<file path="src/rtl/pc_fetch_sequencer.sv">
`default_nettype none
// ============================================================================
// Module   : pc_fetch_sequencer
// Brief    : Multi-cycle fetch/execute sequencer for the LEGv8 datapath.
//            Owns the architectural PC, issues instruction-memory requests,
//            latches the fetched word, and commits PC+step or the branch
//            target once the datapath reports completion.
//            Optional macro PC_SEQ_STATS_EN adds RetiredCount / TakenCount.
// Revision : 1.0 - initial release
// ============================================================================
module pc_fetch_sequencer #(
    parameter logic [63:0] RESET_VECTOR = 64'h0,
    parameter logic [63:0] PC_STEP      = 64'd4
) (
    input  logic        CLK,
    input  logic        Reset,
    input  logic        Stall,
    output logic        ImemReq,
    output logic [63:0] ImemAddr,
    input  logic        ImemAck,
    input  logic [31:0] ImemData,
    output logic [31:0] Instruction,
    output logic        InstrValid,
    input  logic        ExecDone,
    input  logic        Branch,
    input  logic        ALUZero,
    input  logic        Uncondbranch,
    input  logic [63:0] SignExtImm64,
    output logic [63:0] CurrentPC,
    output logic        Fault
`ifdef PC_SEQ_STATS_EN
    ,
    output logic [31:0] RetiredCount,
    output logic [31:0] TakenCount
`endif
);

    typedef enum logic [1:0] {
        S_IDLE  = 2'd0,
        S_FETCH = 2'd1,
        S_EXEC  = 2'd2,
        S_FAULT = 2'd3
    } state_t;

    state_t      state;
    logic        taken;
    logic [63:0] target;
    logic [63:0] seq_pc;
    logic [63:0] next_pc;
    logic        misaligned;

    // The fetch address is the architectural PC itself, never a copy.
    assign ImemAddr = CurrentPC;

    // Next-PC selection; only meaningful in the ExecDone cycle of EXEC.
    always_comb begin
        taken      = Uncondbranch | (Branch & ALUZero);
        target     = CurrentPC + (SignExtImm64 << 2);
        seq_pc     = CurrentPC + PC_STEP;
        next_pc    = taken ? target : seq_pc;
        misaligned = (next_pc[1:0] != 2'b00);
    end

    // Sequencer state machine with registered outputs.
    always_ff @(posedge CLK) begin
        if (Reset) begin
            state       <= S_IDLE;
            CurrentPC   <= RESET_VECTOR;
            ImemReq     <= 1'b0;
            InstrValid  <= 1'b0;
            Instruction <= 32'h0;
            Fault       <= 1'b0;
`ifdef PC_SEQ_STATS_EN
            RetiredCount <= 32'h0;
            TakenCount   <= 32'h0;
`endif
        end else begin
            case (state)
                S_IDLE: begin
                    if (!Stall) begin
                        state   <= S_FETCH;
                        ImemReq <= 1'b1;
                    end
                end
                S_FETCH: begin
                    // Request stays up until acknowledged; Stall has no say here.
                    if (ImemAck) begin
                        Instruction <= ImemData;
                        ImemReq     <= 1'b0;
                        InstrValid  <= 1'b1;
                        state       <= S_EXEC;
                    end
                end
                S_EXEC: begin
                    if (ExecDone) begin
                        InstrValid <= 1'b0;
                        if (misaligned) begin
                            // PC is left pointing at the offending instruction.
                            Fault <= 1'b1;
                            state <= S_FAULT;
                        end else begin
                            CurrentPC <= next_pc;
`ifdef PC_SEQ_STATS_EN
                            RetiredCount <= RetiredCount + 32'd1;
                            if (taken) begin
                                TakenCount <= TakenCount + 32'd1;
                            end
`endif
                            if (!Stall) begin
                                state   <= S_FETCH;
                                ImemReq <= 1'b1;
                            end else begin
                                state <= S_IDLE;
                            end
                        end
                    end
                end
                S_FAULT: begin
                    // Sticky until Reset.
                    Fault      <= 1'b1;
                    ImemReq    <= 1'b0;
                    InstrValid <= 1'b0;
                end
                default: begin
                    state <= S_IDLE;
                end
            endcase
        end
    end

endmodule
`default_nettype wire
</file>
<file path="config.mk">
export PLATFORM = asap7
export DESIGN_NAME = pc_fetch_sequencer
export DESIGN_NICKNAME = d
export VERILOG_FILES = /design/src/rtl/pc_fetch_sequencer.sv
export SDC_FILE = /design/constraint.sdc
export NUM_CORES = 1
export LEC_CHECK = 0
export ABC_AREA = 1
export ABC_CLOCK_PERIOD_IN_PS = 450
export BUFFER_PORTS_ARGS = -buffer_cell BUFx2_ASAP7_75t_R
export CAP_MARGIN = 20
export CELL_PAD_IN_SITES_DETAIL_PLACEMENT = 0
export CELL_PAD_IN_SITES_GLOBAL_PLACEMENT = 1
export CORE_ASPECT_RATIO = 0.8
export CORE_MARGIN = 2
export CORE_UTILIZATION = 44
export CORNER = TC
export CTS_CLUSTER_DIAMETER = 15
export DETAILED_ROUTE_END_ITERATION = 10
export PLACE_DENSITY_LB_ADDON = 0.1
export SETUP_SLACK_MARGIN = 40.0
export SLEW_MARGIN = 20
export SYNTH_ARGS = -nofsm -noshare
export SYNTH_HDL_FRONTEND = slang
export SYNTH_SLANG_ARGS = --single-unit
export TNS_END_PERCENT = 30
</file>
<file path="constraint.sdc">
# times in ps, capacitances in fF
create_clock -name CLK -period 450 [get_ports CLK]
set_clock_uncertainty 20 [all_clocks]
set_input_delay 0 -clock CLK [delete_from_list [all_inputs] [get_ports CLK]]
set_output_delay 0 -clock CLK [all_outputs]
set_load 5 [all_outputs]
</file>
# Yosys cells after proc, flatten, opt, wreduce, memory -nomap -nowiden
# Cells that the tools add are included.
dict set report totals {
  regBits 101
  in_bits 104
  out_inout_bits 163
  wordCells 48
}
dict set report classes {
  add_sub_neg 2
  n_eq_ne 8
  muxes 18
  bitwise_logic 3
  n_reduce_logical 11
}
# cell count
set ops {}
lappend ops {{64-bit by 3-bit adder with 64-bit output (second input constant)} 1}
lappend ops {{64-bit adder} 1}
lappend ops {{64-bit two-way mux} 1}
lappend ops {{3-bit AND reduction} 4}
lappend ops {{2-bit != test (second input constant)} 5}
lappend ops {{1-bit two-way mux} 9}
lappend ops {{2-bit two-way mux} 4}
lappend ops {{2-bit one-hot mux with 3 select lines} 1}
lappend ops {{3-bit nonzero test} 2}
lappend ops {{2-bit equality test (second input constant)} 2}
lappend ops {{1-bit one-hot mux with 4 select lines} 1}
lappend ops {{4-bit AND reduction} 1}
lappend ops {{2-bit nonzero test} 2}
lappend ops {{1-bit one-hot mux with 3 select lines} 1}
lappend ops {{2-bit by 1-bit equality test with 1-bit output (second input constant)} 1}
lappend ops {{2-bit logical NOT} 1}
lappend ops {{1-bit one-hot mux with 2 select lines} 1}
lappend ops {{2-bit AND reduction} 1}
lappend ops {{1-bit AND} 1}
lappend ops {{1-bit NOT} 1}
lappend ops {{1-bit OR} 1}

# Logic depth before layout (Yosys ltp)
# Gate-level depths: netlist (run 1).
dict set report depth {
  word_depth 7
  ltp_mapped 16
  mapped_depth_nobuf 14
}

# Worst setup path before layout (run 1)
# Ideal clock, no wire load.
dict set report synth_path {
  path_kind {register -> register}
  startpoint {register CurrentPC[2]}
  endpoint {register CurrentPC[42]}
  setup_time_ps 20.6
  t_arrival_ps 373.7
  required_ps 409.4
  setup_slack_ps 35.7
  stages_incl_launch_ff 13
  path_buffers 0
  synth_period_minus_slack_ps 414.3
  cell_sequence {DFFHQNx1 INVx1 OAI21x1 FAx1 AOI211x1 NOR2x1 NAND2x1 NAND2x1 NAND2x1 NAND2x1 AOI21x1 OR2x2 AOI21x1}
}
dict set report synth_via {
  elab_chain_len 2
  word_cells_on_any_way 3
  cone_classes {add/sub: 2; mux: 1}
}
# item line
set synth_rtl {}
lappend synth_rtl {{from (decl)} 29} ;# output logic [63:0] CurrentPC,
lappend synth_rtl {{from (signal assigned)} 102} ;# CurrentPC <= next_pc;
lappend synth_rtl {{64-bit by 3-bit adder with 64-bit output / 64-bit adder (equally long branches)} {59, 58}}
lappend synth_rtl {{64-bit two-way mux (*)} 60} ;# next_pc = taken ? target : seq_pc;
# Mark *: on every way between the ends. The rest lies on a longest branch, timed or not.
# A chain may end at the register's enable or synchronous reset.

# Worst setup path in the final report (run 1)
dict set report layout_path {
  startpoint {register CurrentPC[6]}
  endpoint {register CurrentPC[51]}
}
# Same word-level chain as after synthesis.

==> results of run 1 <==
## kinds of logic (layout without fill, tap and decap cells)
family	count (synthesis)	in the layout	share of synthesized area, %
AOI/OAI and AO/OA	549	549	33.62
xor gates and xnor gates	118	118	10.53
adders and majority gates	1	1	0.1126
buffers and inverters	385	798	11.76
DFF	99	99	15.93
other	1	4	0.02414
and+or+nand+nor	491	491	28.02
## layout make-up
class / instances / area, um^2
Clock buffer: 9 / 1.575
Fill cell: 2327 / 185.1
Tie cell: 4 / 0.1750
Timing Repair Buffer: 499 / 37.91
Inverter: 283 / 12.60
Tap cell: 132 / 3.849
Sequential cell: 99 / 28.87
Multi-Input combinational cell: 1159 / 131.0
Clock inverter: 7 / 2.114
## synth_stat cells (4+ instances only)
| cell type | n | area share (%) |
|---|---|---|
| XNOR2x1 | 7 | 0.68 |
| NOR2x2 | 84 | 6.8 |
| AND2x2 | 40 | 1.9 |
| XOR2x2 | 105 | 9.3 |
| XOR2x1 | 4 | 0.39 |
| BUFx12f | 7 | 1.0 |
| NAND3x1 | 10 | 0.88 |
| INVx1 | 275 | 6.6 |
| OR2x2 | 4 | 0.19 |
| BUFx2 | 93 | 3.7 |
| AOI21x1 | 233 | 15 |
| AO21x1 | 42 | 2.0 |
| OA21x2 | 133 | 7.5 |
| INVx2 | 7 | 0.23 |
| DFFHQNx1 | 99 | 16 |
| OAI21x1 | 138 | 8.9 |
| NOR2x1 | 161 | 7.8 |
| NAND2x1 | 150 | 7.2 |
| NAND2x2 | 33 | 2.7 |
## state kept, by name, summed over array words and instances, names as in the netlist
register and cells:
InstrValid 1, Instruction 32, CurrentPC 62, state 2, ImemReq 1, Fault 1
## routing by layer
metal	GRT usage [%]	up-vias
M2	25.89	8110
M3	19.55	774
M5	2.397	2
M1	-	5916
M7	0	-
M6	0	0
M4	3.946	169
## where the power goes
part	total (mW)	switching [mW]	internal, mW
clock network	0.209	0.126	0.0839
logic	0.443	0.262	0.181
registers	0.301	0.0115	0.290
## metrics by stage
| stage | cells | instance area (um^2) |
|---|---|---|
| 2_1_floorplan | 1647 | 181.4 |
| 3_3_place_gp | 1987 | 200.5 |
| 3_5_place_dp | 1987 | 200.5 |
| 4_1_cts | 2190 | 217.9 |
| 5_1_grt | 2192 | 218.1 |
| 6_report | 2192 | 218.1 |
## worst max-delay path by stage
stage	startpoint	end	cells after the start
floorplan	CurrentPC[2]	CurrentPC[42]	12
global placement	Branch	CurrentPC[53]	15
detailed placement	Branch	CurrentPC[42]	14
CTS	CurrentPC[2]	CurrentPC[42]	12
global route	CurrentPC[2]	CurrentPC[42]	12
finish	CurrentPC[6]	CurrentPC[51]	13
## critical path, delay by kind of cell, from the launching register on
family          cells  cell delay [ps]
compound gates      6              133
simple gates        3               81
buf+inv             4               85
flops               1               59
## placed cells by master (no fill, tap or decap), drive strengths merged
| cell type | Yosys | layout |
|---|---|---|
| TIELO | 1 | 4 |
| BUF | 102 | 508 |
| AO21 | 42 | 42 |
| OA211 | 2 | 2 |
| OR3 | 2 | 2 |
| OAI21 | 138 | 138 |
| NAND2 | 183 | 183 |
| AND2 | 41 | 41 |
| DFFHQN | 99 | 99 |
| OA21 | 133 | 133 |
| NAND3 | 10 | 10 |
| NOR2 | 245 | 245 |
| AND3 | 3 | 3 |
| XOR2 | 109 | 109 |
| FA | 1 | 1 |
| INV | 283 | 285 |
| AOI211 | 1 | 1 |
| NOR3 | 3 | 3 |
| XNOR2 | 9 | 9 |
| AOI21 | 233 | 233 |
| CKINVDC | 0 | 5 |
| OR2 | 4 | 4 |
## repair_timing
| action | in CTS | in global routing |
|---|---|---|
| resized for setup | 0 | 2 |
| hold buffers | 186 | 0 |
| endpoints found under the setup margin | 1 | 5 |
| setup buffers | 1 | 2 |
| endpoints found under the hold margin | 76 | 0 |
| pin swaps | 1 | 3 |
==> results.json, run 1 <==
{
  "p_leak_nw": 206.8,
  "synth-seq-cells": 99,
  "grt_pass1_wl_um": 7798,
  "drive_above_1_share_pct": 45.19,
  "routed_wirelength_um": 5131,
  "drv_slew": 0,
  "rr_startpoint": "CurrentPC[6]",
  "max_clock_freq_ghz": 2.530,
  "gp_congestion": 0.5996,
  "reg2regPathDepth": 13,
  "path_common_cell": "AOI21x1",
  "synthDistinctLibCells": 30,
  "rsz0062_at_grt": "true",
  "synth_cells": 1644,
  "m3_length_um": 2255,
  "crit_chain": "INVx1, NAND2x1, AOI21x1, INVx1, OAI21x1, AOI21x1, INVx1, AOI21x1, NOR2x1, NOR2x1, AOI21x1, AOI21x1, BUFx2",
  "worstSetupStartpointType": "flip-flop",
  "die_w_um": 26.69,
  "max-slew-margin-rel_pct": 46.01,
  "post-route-period-util_pct": 87.82,
  "worst_pin_slew_ps": 172.8,
  "num_vias": 14971,
  "clkTransAtPathRegs_ps": 23,
  "die_h_um": 22.15,
  "crit-reg2reg-capture": "CurrentPC[51]",
  "synth_ff_type": "DFFHQNx1",
  "setup_tns_ps": 0,
  "io_buffers": 260,
  "min_from": "SignExtImm64[36]",
  "powerDensity_mw_per_mm2": 4373,
  "rrSetupSlack_ps": 55,
  "grt_overflow": 0,
  "wl_m2_um": 2169,
  "pre_cts_ws_ps": 24.94,
  "grt_max_degree": 59,
  "min_to": "CurrentPC[38]",
  "fin_nets": 2160,
  "num_io_pins": 267,
  "path_max_fanout": 6,
  "die_area_um2": 591.2,
  "netlist_area_um2": 181.2,
  "cap_violations": 0,
  "criticalPathCategory": "flip-flop to flip-flop",
  "numCtsBuffers": 9,
  "fin_crit_ps": 395.2,
  "grt_use_total_pct": 10.61,
  "vdd_drop_max_mv": 2.596,
  "holdPathStages": 7,
  "wl_m4_um": 530,
  "power_mw": 0.9537,
  "core_um2": 403.2,
  "cts_tree": "built",
  "synthArstFlopShare_pct": 0,
  "fin_ws_ps": 54.80,
  "dr.pass1.iters": 4,
  "ys_seq_area_share_pct": 15.93,
  "clock_latency_ps": 62,
  "cts.path.max_buffers": 2,
  "critical-path-max-stage-delay_ps": 59,
  "synthToLayoutAreaGrowth_pct": 20.34,
  "whs_ps": 4.249,
  "drtAntennaViolNets": 0,
  "setup_viol": 0,
  "initialDrtViolationCount": 191,
  "hold_viol": 0,
  "hp-class": "input port to flip-flop",
  "dpl.hpwl_um": 4357,
  "syn_avg_cell_area_um2": 0.1102,
  "diodes": 0,
  "required_ps": 480,
  "fin_util_pct": 54.09,
  "cts-root-buf": "BUFx8",
  "htree_levels": 3,
  "crit_slowest_cell": "DFFHQNx1",
  "wire_per_inst_um": 2.341,
  "clkSinkCount": 99,
  "status": "complete, no violations",
  "grt_pass1_vias": 13879,
  "ys_warn_count": 1,
  "endpoint_kind": "flip-flop",
  "start_util_pct": 44.95,
  "rows": 66,
  "drc": 0,
  "critPathArrivalTime_ps": 426,
  "via_per_inst": 6.830
}
Note: power is estimated with default switching activity, not from simulation.
==> run 2: changes to the inputs <==
- ABC_CLOCK_PERIOD_IN_PS: 450 -> 510
- CORE_UTILIZATION: 44 -> 47
- REMOVE_ABC_BUFFERS: default -> 1
- clock period: 450 -> 510 ps (I/O delays scaled with it)
==> run 2 against run 1 <==
Effect of this change:
- combinational power shrank 13%
- cell count shrank 2.1%
- design area is 1.8% lower
- wire length grew 0.18%
- worst setup slack improved by 15 ps
- clock power fell by 11%
- die area fell by 5.3%
- first-iteration DRC count shrank 29%
- critical path depth down 1
- clock-buffer cell count is the same
- largest cell class unchanged
==> results.json, run 2 (synthesis gave the netlist of run 1 again) <==
{
  "htree_levels": 3,
  "m3_usage_pct": 20.20,
  "max-slew-margin-rel_pct": 43.63,
  "num_vias": 14880,
  "drc": 0,
  "sequentialPowerShare_pct": 31.7,
  "regMostFlops": "CurrentPC",
  "initialDrtViolationCount": 136,
  "grt_overflow": 0,
  "post-route-period-util_pct": 86.34,
  "layout_common_cells": "BUFx2 (447), INVx1 (273), AOI21x1 (233)",
  "top_regs": "CurrentPC x62, Instruction x32, state x2",
  "endpoint_kind": "flip-flop",
  "grt_pass1_vias": 13672,
  "worstSetupStartpointType": "flip-flop",
  "io_buffers": 260,
  "required_ps": 540,
  "holdPathStages": 7,
  "p_leak_nw": 200.1,
  "vdd_drop_max_mv": 3.404,
  "worst_pin_slew_ps": 180.4,
  "rows": 64,
  "clkTransAtPathRegs_ps": 26,
  "grt_pass1_wl_um": 7731,
  "p_sw_share_pct": 42.10,
  "die_area_um2": 559.6,
  "reg2regPathDepth": 12,
  "m2_usage_pct": 25.99,
  "wl_m2_um": 2104,
  "diodes": 0,
  "grt_max_degree": 53,
  "criticalPathCategory": "flip-flop to flip-flop",
  "hold_viol": 0,
  "powerDensity_mw_per_mm2": 3908,
  "critPathArrivalTime_ps": 470,
  "clock_latency_ps": 64,
  "max_clock_freq_ghz": 2.271,
  "cts_resized": 0,
  "synthToLayoutAreaGrowth_pct": 18.16,
  "cts_tree": "built",
  "start_util_pct": 47.96,
  "largest_reg_flops": 62,
  "die_h_um": 21.56,
  "min_from": "SignExtImm64[49]",
  "crit_chain": "INVx1, OAI21x1, FAx1, AOI211x1, NOR2x1, NAND2x1, NAND2x1, NAND2x1, NAND2x1, AOI21x1, OR2x2, AOI21x1",
  "routed_wirelength_um": 5140,
  "grt_use_total_pct": 11.03,
  "via_per_inst": 6.931,
  "cts.path.max_buffers": 2,
  "switchingPower_mw": 0.3523,
  "drv_slew": 0,
  "crit_slowest_cell": "FAx1",
  "pwr-share-clk_pct": 22.2,
  "path_common_cell": "NAND2x1",
  "wire_per_inst_um": 2.394,
  "critPathTopFamily": "simple AND/OR/NAND/NOR gates",
  "gp_congestion": 0.6246,
  "m3_length_um": 2236,
  "cts_setup_buffers": 0,
  "rr_startpoint": "CurrentPC[2]",
  "rsz0062_at_grt": "false",
  "p_int_mw": 0.4843,
  "critical-path-max-stage-delay_ps": 53,
  "p_comb_share_pct": 46.0,
  "die_w_um": 25.95,
  "final_common_cell": "BUFx2",
  "path_max_fanout": 4,
  "rrSetupSlack_ps": 70,
  "fin_util_pct": 56.66,
  "cts-root-buf": "BUFx8",
  "drive_above_1_share_pct": 43.98,
  "wl_m4_um": 586,
  "status": "complete, no violations",
  "crit-reg2reg-capture": "CurrentPC[42]",
  "setup_viol": 0,
  "gr-usage-m4_pct": 4.827,
  "core_um2": 377.9,
  "setup_tns_ps": 0,
  "hp-class": "input port to flip-flop",
  "cap_violations": 0,
  "hold_buffers": 187,
  "min_to": "CurrentPC[51]",
  "clkSinkCount": 99,
  "dr.pass1.iters": 4,
  "dpl.hpwl_um": 4289,
  "grt.busiest_layer": "M2",
  "fin_crit_ps": 440.3,
  "num_io_pins": 267,
  "drtAntennaViolNets": 0,
  "fin_nets": 2119,
  "crit_buf_inv": 1,
  "numCtsBuffers": 9
}
==> run 2: power by group through the flow <==
stage	combinational (mW)	clock [mW]	sequential, mW
after global placement	0.356	0	0.275
after global routing	0.402	0.196	0.266
after CTS	0.386	0.190	0.265
after detailed placement	0.357	0	0.275
after floorplan	0.295	0	0.274
final	0.385	0.186	0.265
==> run 2: final cells by class <==
type | count | area [um^2]
clock buffer | 9 | 1.575
clock inverter | 7 | 2.027
fill | 2202 | 163.8
inverter | 283 | 12.57
multi-input combinational | 1159 | 131.0
sequential | 99 | 28.87
tap | 128 | 3.732
tie | 4 | 0.1750
timing repair buffer | 458 | 34.19
==> run 2: tightest hold or removal path, cell delays in order <==
cell     delay [ps]
BUFx2            13
BUFx2            16
INVx1             9
NOR2x2           14
XOR2x2           32
OAI21x1           9
AOI21x1           9
==> run 2: routing by layer <==
layer	part of all wire, %	up-vias
M1	-	5837
M2	41	7982
M3	44	869
M4	11	192
M5	4.1	0
M6	0	0
M7	0	-
==> run 2: worst max-delay path by stage <==
stage / from / to / slack, ps / depth (start not counted)
final: CurrentPC[2] / CurrentPC[42] / 70 / 12
after global routing: CurrentPC[2] / CurrentPC[42] / 47 / 12
after CTS: CurrentPC[2] / CurrentPC[42] / 70 / 12
after detailed placement: Uncondbranch / CurrentPC[36] / 55 / 15
after global placement: Branch / CurrentPC[25] / 59 / 15
after floorplan: Uncondbranch / CurrentPC[42] / -360 / 12
==> run 2: metrics by stage <==
step           instances  power, mW  cell area, um^2  setup WS (ps)  hold slack [ps]
5_1_grt             2147     0.8648            214.1          46.74            1.096
2_1_floorplan       1545     0.5687            172.6         -359.7           -25.29
3_5_place_dp        1944     0.6319            196.9          55.15            7.632
6_report            2147     0.8368            214.1          69.67            2.640
3_3_place_gp        1944     0.6307            196.9          58.81            7.554
4_1_cts             2147     0.8411            214.1          70.22           0.4798
==> run 3: changes to the inputs <==
- GPL_TIMING_DRIVEN: default -> 1
- RECOVER_POWER: default -> 100
==> run 3 against run 2 <==
Effect of this change:
- cell count stayed put
- worst setup slack better by 1.0 ps
- first-iteration DRC count is 1.5% lower
- worst hold slack hardly changed
- combinational power hardly changed
- register-to-register slack hardly changed
- power is 0.25% lower
- non-clock buffer count stayed put
- clock-buffer cell count stayed put
- global-route usage stayed put
- sequential power hardly changed
- critical endpoint unchanged
- largest power group unchanged
==> results.json, run 3 (synthesis gave the netlist of run 1 again) <==
{
  "grt_max_degree": 53,
  "rsz0062_at_grt": "false",
  "switchingPower_mw": 0.3510,
  "clkSinkCount": 99,
  "worst_pin_slew_ps": 179.9,
  "num_vias": 14821,
  "final_common_cell": "BUFx2",
  "post-route-period-util_pct": 86.13,
  "setup_viol": 0,
  "wl_m2_um": 2108,
  "p_int_mw": 0.4835,
  "htree_levels": 3,
  "multiInputGateArea_um2": 130.5,
  "p_leak_nw": 199.1,
  "worstSetupStartpointType": "flip-flop",
  "status": "complete, no violations",
  "initialDrtViolationCount": 134,
  "seq_area_um2": 28.87,
  "cts.path.max_buffers": 2,
  "critPathArrivalTime_ps": 469,
  "wl_m4_um": 579,
  "drive_above_1_share_pct": 43.39,
  "regMostFlops": "CurrentPC",
  "cts_setup_buffers": 0,
  "dr.pass1.iters": 4,
  "hold_buffers": 187,
  "max-slew-margin-rel_pct": 43.78,
  "clock_latency_ps": 63,
  "top_regs": "CurrentPC x62, Instruction x32, state x2",
  "die_w_um": 25.95,
  "grt_pass1_wl_um": 7731,
  "io_buffers": 260,
  "pwr-share-clk_pct": 22.3,
  "cap_violations": 0,
  "m3_length_um": 2234,
  "cts_tree": "built",
  "start_util_pct": 47.96,
  "hold_viol": 0,
  "via_per_inst": 6.903,
  "largest_reg_flops": 62,
  "powerDensity_mw_per_mm2": 3910,
  "synthToLayoutAreaGrowth_pct": 17.80,
  "numCtsBuffers": 9,
  "die_h_um": 21.56,
  "whs_ps": 2.681,
  "clkTransAtPathRegs_ps": 25,
  "p_comb_share_pct": 45.9,
  "endpoint_kind": "flip-flop",
  "criticalPathCategory": "flip-flop to flip-flop",
  "cts_resized": 0,
  "fin_crit_ps": 439.3,
  "drv_slew": 0,
  "setup_tns_ps": 0,
  "die_area_um2": 559.6,
  "sequentialPowerShare_pct": 31.8,
  "layout_common_cells": "BUFx2 (451), INVx1 (277), AOI21x1 (233)",
  "grt_use_total_pct": 11.03,
  "p_sw_share_pct": 42.05,
  "hp-class": "input port to flip-flop",
  "rows": 64,
  "gp_congestion": 0.6246,
  "cts-root-buf": "BUFx8",
  "path_max_fanout": 4,
  "fillers": 2212,
  "drc": 0,
  "grt_pass1_vias": 13672,
  "num_io_pins": 267,
  "wire_per_inst_um": 2.394,
  "required_ps": 539,
  "fin_nets": 2119,
  "routed_wirelength_um": 5139,
  "grt_overflow": 0,
  "vdd_drop_max_mv": 3.400,
  "diodes": 0,
  "dpl.hpwl_um": 4289,
  "core_um2": 377.9,
  "max_clock_freq_ghz": 2.276,
  "drtAntennaViolNets": 0
}
[run 3: path summary, 6_finish.rpt]
path | start | endpoint | slack, ps | cells past startpoint
hold / removal | SignExtImm64[49] | CurrentPC[51] | 3 | 7
hold reg to reg | Instruction[16] | Instruction[16] | 48 | 2
setup reg to reg | CurrentPC[2] | CurrentPC[42] | 71 | 12
setup / recovery | CurrentPC[2] | CurrentPC[42] | 71 | 12
[run 3: worst max-delay path: stages (launching register included)]
cell	delay [ps]
DFFHQNx1	52
INVx1	22
OAI21x1	27
FAx1	53
AOI211x1	48
NOR2x1	42
NAND2x1	23
NAND2x1	27
NAND2x1	21
NAND2x1	23
AOI21x1	22
OR2x2	30
AOI21x1	11
[run 3: area by class of cell]
| class | instances | area share (%) |
|---|---|---|
| clock buffers | 9 | 0.7376 |
| clock inverters | 7 | 0.9493 |
| inverters | 283 | 5.859 |
| multi-input cells | 1159 | 61.14 |
| flip-flops and latches | 99 | 13.52 |
| well taps | 128 | 1.748 |
| tie cells | 4 | 0.08195 |
| repair buffers | 458 | 15.96 |
[run 3: power by group through the flow]
stage                     sequential [mW]  combinational, mW  clock [mW]
after floorplan                     0.274              0.295           0
after global placement              0.275              0.356           0
after detailed placement            0.275              0.357           0
after CTS                           0.265              0.386       0.190
after global routing                0.266              0.400       0.196
final                               0.265              0.383       0.186
[run 3: metrics by stage]
stage                     instance area [um^2]  std cells  util (%)  setup WS, ps  power (mW)
final                                    213.5       2147     56.49         70.71      0.8347
after floorplan                          172.6       1545         -        -359.7      0.5687
after global placement                   196.9       1944     52.10         58.81      0.6307
after global routing                     213.5       2147     56.49         46.74      0.8628
after CTS                                214.1       2147     56.66         70.22      0.8411
after detailed placement                 196.9       1944     52.10         55.15      0.6319
[run 3: metal layers]
layer | share of wire [%] | track usage, %
M2 | 41 | 25.99
M4 | 11 | 4.827
M7 | 0 | 0
M6 | 0 | 0
M3 | 43 | 20.20
M5 | 4.2 | 2.861
